<file path="src/rtl/rvv_backend_alu_viota_prefix.sv">
// viota prefix counter: counts active mask bits CHUNK per cycle and
// produces per-64-bit-half inclusive prefix counts for the ALU p1 stage.
`ifndef VLEN
`define VLEN 128
`endif
`ifndef ROB_DEPTH_WIDTH
`define ROB_DEPTH_WIDTH 5
`endif

module rvv_backend_alu_viota_prefix #(
  parameter int VLEN  = `VLEN,
  parameter int CHUNK = 16
) (
  input  logic                                      clk,
  input  logic                                      rst_n,
  input  logic                                      flush,
  input  logic                                      in_valid,
  output logic                                      in_ready,
  input  logic [VLEN-1:0]                           in_src,
  input  logic [VLEN-1:0]                           in_v0,
  input  logic                                      in_vm,
  input  logic [$clog2(VLEN):0]                     in_vl,
  input  logic [`ROB_DEPTH_WIDTH-1:0]               in_rob_entry,
  output logic                                      out_valid,
  input  logic                                      out_ready,
  output logic [1:0][63:0][$clog2(VLEN)-1:0]        out_viota_per64,
  output logic [`ROB_DEPTH_WIDTH-1:0]               out_rob_entry
);

  localparam int CW          = $clog2(VLEN);
  localparam int VLW         = $clog2(VLEN) + 1;
  localparam int NCHUNK      = VLEN / CHUNK;
  localparam int KW          = $clog2(NCHUNK);
  localparam int HALF_CHUNKS = 64 / CHUNK;

  typedef enum logic [1:0] {
    IDLE = 2'd0,
    BUSY = 2'd1,
    DONE = 2'd2
  } state_t;

  state_t                          state_r;
  state_t                          nxt_s;
  logic [KW-1:0]                   chunk_r;
  logic [CW-1:0]                   acc_r;
  logic [VLEN-1:0]                 act_r;
  logic [VLEN-1:0]                 act_s;
  logic [1:0][63:0][CW-1:0]        viota_r;
  logic [`ROB_DEPTH_WIDTH-1:0]     rob_r;
  logic [CHUNK-1:0]                chunk_bits_s;
  logic [CW-1:0]                   base_s;
  logic [CHUNK-1:0][CW-1:0]        pre_s;
  logic                            accept_s;
  logic                            step_s;

  assign in_ready        = rst_n & ~flush & (state_r == IDLE);
  assign accept_s        = in_valid & in_ready;
  assign step_s          = (state_r == BUSY) & ~flush;
  assign out_valid       = (state_r == DONE);
  assign out_viota_per64 = viota_r;
  assign out_rob_entry   = rob_r;

  // Active-bit vector, frozen into act_r on acceptance.
  always_comb begin
    act_s = '0;
    for (int i = 0; i < VLEN; i++) begin
      act_s[i] = in_src[i] & (in_vm | in_v0[i]) & (VLW'(i) < in_vl);
    end
  end

  // Chunk select and local inclusive prefix; each 64-bit half restarts from zero.
  always_comb begin : prefix_blk
    logic [CW-1:0] run;
    chunk_bits_s = '0;
    for (int k = 0; k < NCHUNK; k++) begin
      if (chunk_r == KW'(k)) begin
        chunk_bits_s = act_r[k*CHUNK +: CHUNK];
      end else begin
        chunk_bits_s = chunk_bits_s;
      end
    end
    if ((int'(chunk_r) % HALF_CHUNKS) == 0) begin
      base_s = {CW{1'b0}};
    end else begin
      base_s = acc_r;
    end
    run = base_s;
    for (int t = 0; t < CHUNK; t++) begin
      run      = run + CW'(chunk_bits_s[t]);
      pre_s[t] = run;
    end
  end

  // Next-state logic; flush overrides everything.
  always_comb begin
    nxt_s = state_r;
    case (state_r)
      IDLE: begin
        if (accept_s) nxt_s = BUSY;
        else          nxt_s = IDLE;
      end
      BUSY: begin
        if (chunk_r == KW'(NCHUNK - 1)) nxt_s = DONE;
        else                            nxt_s = BUSY;
      end
      DONE: begin
        if (out_ready) nxt_s = IDLE;
        else           nxt_s = DONE;
      end
      default: nxt_s = IDLE;
    endcase
    if (flush) begin
      nxt_s = IDLE;
    end else begin
      nxt_s = nxt_s;
    end
  end

  // State register.
  always_ff @(posedge clk) begin
    if (!rst_n) begin
      state_r <= IDLE;
    end else begin
      state_r <= nxt_s;
    end
  end

  // Operand capture, chunk walk and result storage.
  always_ff @(posedge clk) begin
    if (!rst_n) begin
      chunk_r <= {KW{1'b0}};
      acc_r   <= {CW{1'b0}};
      act_r   <= {VLEN{1'b0}};
      viota_r <= '0;
      rob_r   <= {`ROB_DEPTH_WIDTH{1'b0}};
    end else if (accept_s) begin
      chunk_r <= {KW{1'b0}};
      acc_r   <= {CW{1'b0}};
      act_r   <= act_s;
      rob_r   <= in_rob_entry;
    end else if (step_s) begin
      for (int k = 0; k < NCHUNK; k++) begin
        for (int t = 0; t < CHUNK; t++) begin
          if (chunk_r == KW'(k)) begin
            viota_r[(k*CHUNK+t)/64][(k*CHUNK+t)%64] <= pre_s[t];
          end
        end
      end
      acc_r   <= pre_s[CHUNK-1];
      chunk_r <= chunk_r + KW'(1);
    end else begin
      chunk_r <= chunk_r;
    end
  end

endmodule

</file>
<file path="config.mk">
export PLATFORM = asap7
export DESIGN_NAME = rvv_backend_alu_viota_prefix
export DESIGN_NICKNAME = d
export VERILOG_FILES = /design/src/rtl/rvv_backend_alu_viota_prefix.sv
export SDC_FILE = /design/constraint.sdc
export NUM_CORES = 2
export LEC_CHECK = 0
export BUFFER_PORTS_ARGS = -buffer_cell BUFx2_ASAP7_75t_R
export CAP_MARGIN = 20
export CORE_MARGIN = 1
export CORE_UTILIZATION = 32
export CORNER = TC
export DETAILED_ROUTE_END_ITERATION = 16
export GPL_ROUTABILITY_DRIVEN = 0
export PLACE_DENSITY_LB_ADDON = 0.3
export SLEW_MARGIN = 20
export SYNTH_ARGS = -nofsm -noshare
export SYNTH_HDL_FRONTEND = slang
export SYNTH_SLANG_ARGS = --single-unit
export TNS_END_PERCENT = 5
</file>
<file path="constraint.sdc">
# times in ps, capacitances in fF
create_clock -name clk -period 820 [get_ports clk]
set_input_delay 82 -clock clk [delete_from_list [all_inputs] [get_ports clk]]
set_output_delay 82 -clock clk [all_outputs]
set_load 5 [all_outputs]
</file>
==> flow_metrics.tcl <==
set metrics [dict create \
    status "finished, violations left" \
    violations "setup timing" \
    synth-simple-area-share 0.170 \
    synth_ff_type "DFFHQNx1" \
    grt-busiest-layer "M2" \
    power.total_mw 3.14 \
    vias 52235 \
    synth_area_um2 652 \
    hold_class "primary input to flip-flop" \
    yosysTopAreaCellShare 0.466 \
    use_m3 0.225 \
    cellPowerDensity_nw_per_um2 4010 \
    crit_family "compound AO/OA/AOI/OAI gates" \
    p_leak_nw 859 \
    cts_tree "done" \
    ys_seq_area_frac 0.466 \
    start_util 0.323 \
    use_m4 0.0473 \
    antenna_left 0 \
    yosysTopAreaCell "DFFHQNx1" \
    drv_cap 0 \
    synth-seq-cells 1041 \
    syn_to_final_growth_pct 20.2 \
    start_kind "flip-flop" \
    antenna_cells 0 \
    syn_inst 5104 \
    drt-m2-wl_mm 8.59 \
    rows 166 \
    grt_overflow 0 \
    worstSetupPathType "flip-flop to flip-flop" \
    hold_viol_final 0 \
    wl_m3_mm 10.3 \
    synth.area.top_cells "DFFHQNx1, OA211x2, NAND2x1" \
    worst_pin_slew_ps 252 \
    clkLatencyLatePin_ps 104 \
    min_period_over_period 1.06 \
    rsz0062_at_grt "true" \
    crit_chain "BUFx6f > AND2x4 > AO32x1 > AO21x1 > OR4x2 > AO221x1 > OA211x2 > XOR2x2 > AND4x2 > OR4x1 > BUFx3 > XNOR2x2 > AO21x1 > OA211x2 > OR2x2 > AO32x1 > XNOR2x1 > OA211x2 > XNOR2x1 > XOR2x2 > XNOR2x1 > XNOR2x1 > BUFx6f > OA211x2" \
    avgRoutedWirePerCell_um 3.37 \
    avgSynthCellArea_um2 0.128 \
    clock_sinks 1041 \
    setup_viol 49 \
    drt_wl_total_mm 22.6 \
    crit_arrival_ps 948 \
    clk_path_buf_depth 3 \
    drc 0 \
    die_w_um 47.1 \
    post-dp-hpwl_mm 17.0 \
    path_buf_inv 3 \
    worstPathRequired_ps 900 \
    avgViaCountPerCell 7.81 \
    path_clk_slew_ps 21 \
    syn-num-nets 5379 \
    first_global_vias 44214 \
    synth_common_cells "INVx1, DFFHQNx1, NAND2x1" \
    min_period_ps 868 \
    fillers 9866 \
    pin_count 1178 \
    vdd_drop_max_mv 1.98 \
    synthArstFlopShare 0 \
    holdWs_ps 16.5 \
    critPathCaptureType "flip-flop" \
    drtIter0Drc 1499 \
    grt_max_degree 243 \
    die_area_um2 2220 \
    synth_most_common_cell "INVx1" \
    portBuffers 1177 \
    slew_viol_final 0 \
    fin_nets 6505 \
    slowest_stage "DFFHQNx1" \
    pre_cts_ws_ps -61.2 \
    finClkSkew_ps 16.1 \
    worst_slack_ps -48.1 \
    grt_pass1_wl_mm 30.7 \
    fmax_mhz 1150 \
    clockRootBuffer "BUFx16f" \
    die_h_um 47.1 \
    firstDrtPassIters 4 \
    h-tree-depth 2 \
    cts_buffers 56 \
    synth_compound_area_frac 0.221 \
    wl_m4_mm 2.83 \
    slew_headroom 0.212 \
    core-area_um2 2020 \
    synth_xor_area_frac 0.0253 \
    groute.layer.m2.usage 0.268 \
    synth_fa_ha_area_frac 0.00141 \
    drive_above_1_share 0.444 \
    critPathMaxFanout 7 \
    critPathMaxStageDelay_ps 64 \
    synth_comb_area_leader "compound AO/OA/AOI/OAI gates" \
    grtUsageTotal 0.115 \
    synthDistinctLibCells 49 \
    yosys_warnings 1 \
]
==> worst register-to-register path: cells and delay by family (launching register included) <==
family          cells  stage delay, ps
buf+inv             3              71
xor+xnor            7             227
simple gates        5             173
flops               1              64
compound gates      9             315
==> layout by cell type, fill, tap and decap left out, types with 89 or more instances in the layout <==
master / count
BUFx2: 1192
INVx1: 1052
DFFHQNx1: 1041
NAND2x1: 830
OA211x2: 822
BUFx3: 233
AND3x1: 160
OA21x2: 140
AO32x1: 118
AO21x1: 89
==> metrics by stage <==
stage	std cells	TNS, ps	instance area (um2)	utilization
after global routing	6692	-2443	784	0.388
after global placement	6558	-1294	746	0.369
final	6692	-1137	784	0.388
after detailed placement	6558	-1635	746	0.369
after floorplan	5104	-1915	652	-
after CTS	6679	-1229	780	0.386
==> report_power, final <==
group / total [mW] / internal, mW / leakage [nW] / switching (mW)
Clock: 1.37 / 0.803 / 49.5 / 0.569
Combinational: 0.248 / 0.0993 / 582 / 0.149
Sequential: 1.52 / 1.52 / 228 / 0.00633
Total: 3.14 / 2.42 / 859 / 0.724
==> layer usage <==
layer | vias to the layer above | share of wire
M1 | 18855 | -
M2 | 28597 | 0.38
M3 | 4055 | 0.46
M4 | 726 | 0.13
M5 | 2 | 0.037
M6 | 0 | 0
M7 | - | 0
==> final cells by class <==
cell class,count,area [um2],area share
clock inverter,24,3.43,0.00437
sequential,1041,304,0.387
clock buffer,80,28.9,0.0369
tap,416,12.1,0.0155
multi-input combinational,2606,273,0.348
timing repair buffer,1470,117,0.149
inverter,1055,46.2,0.0590
==> registers in the layout (all words and copies together) (netlist names) <==
name             flops
chunk_r              3
act_r              128
out_rob_entry        5
acc_r                7
state_r              2
out_viota_per64    896
==> path summary, 6_finish.rpt <==
kind	endpoint	from	cells past startpoint	slack, ps
setup / recovery	acc_r[6]$_SDFFE_PP0P_	chunk_r[1]$_SDFFE_PP0P_	24	-48
hold / removal	act_r[44]$_SDFFE_PN0P_	in_src[44]	3	17
setup reg to reg	acc_r[6]$_SDFFE_PP0P_	chunk_r[1]$_SDFFE_PP0P_	24	-48
hold reg to reg	out_viota_per64[18]$_SDFFE_PN0P_	out_viota_per64[18]$_SDFFE_PN0P_	2	59
==> cell families after synthesis <==
family	count (synthesis)
compound gates	1248
buf+inv	1458
xor+xnor	102
fa+ha+maj	7
simple gates	1248
flops	1041
==> timing repair <==
item	4_1_cts	5_1_grt
pin swaps	13	22
hold endpoints to repair	13	0
setup buffers	4	4
setup endpoints to repair	64	85
cloned	1	0
gates resized for setup	7	13
hold buffers	12	0
(Power assumes the default switching activity.)
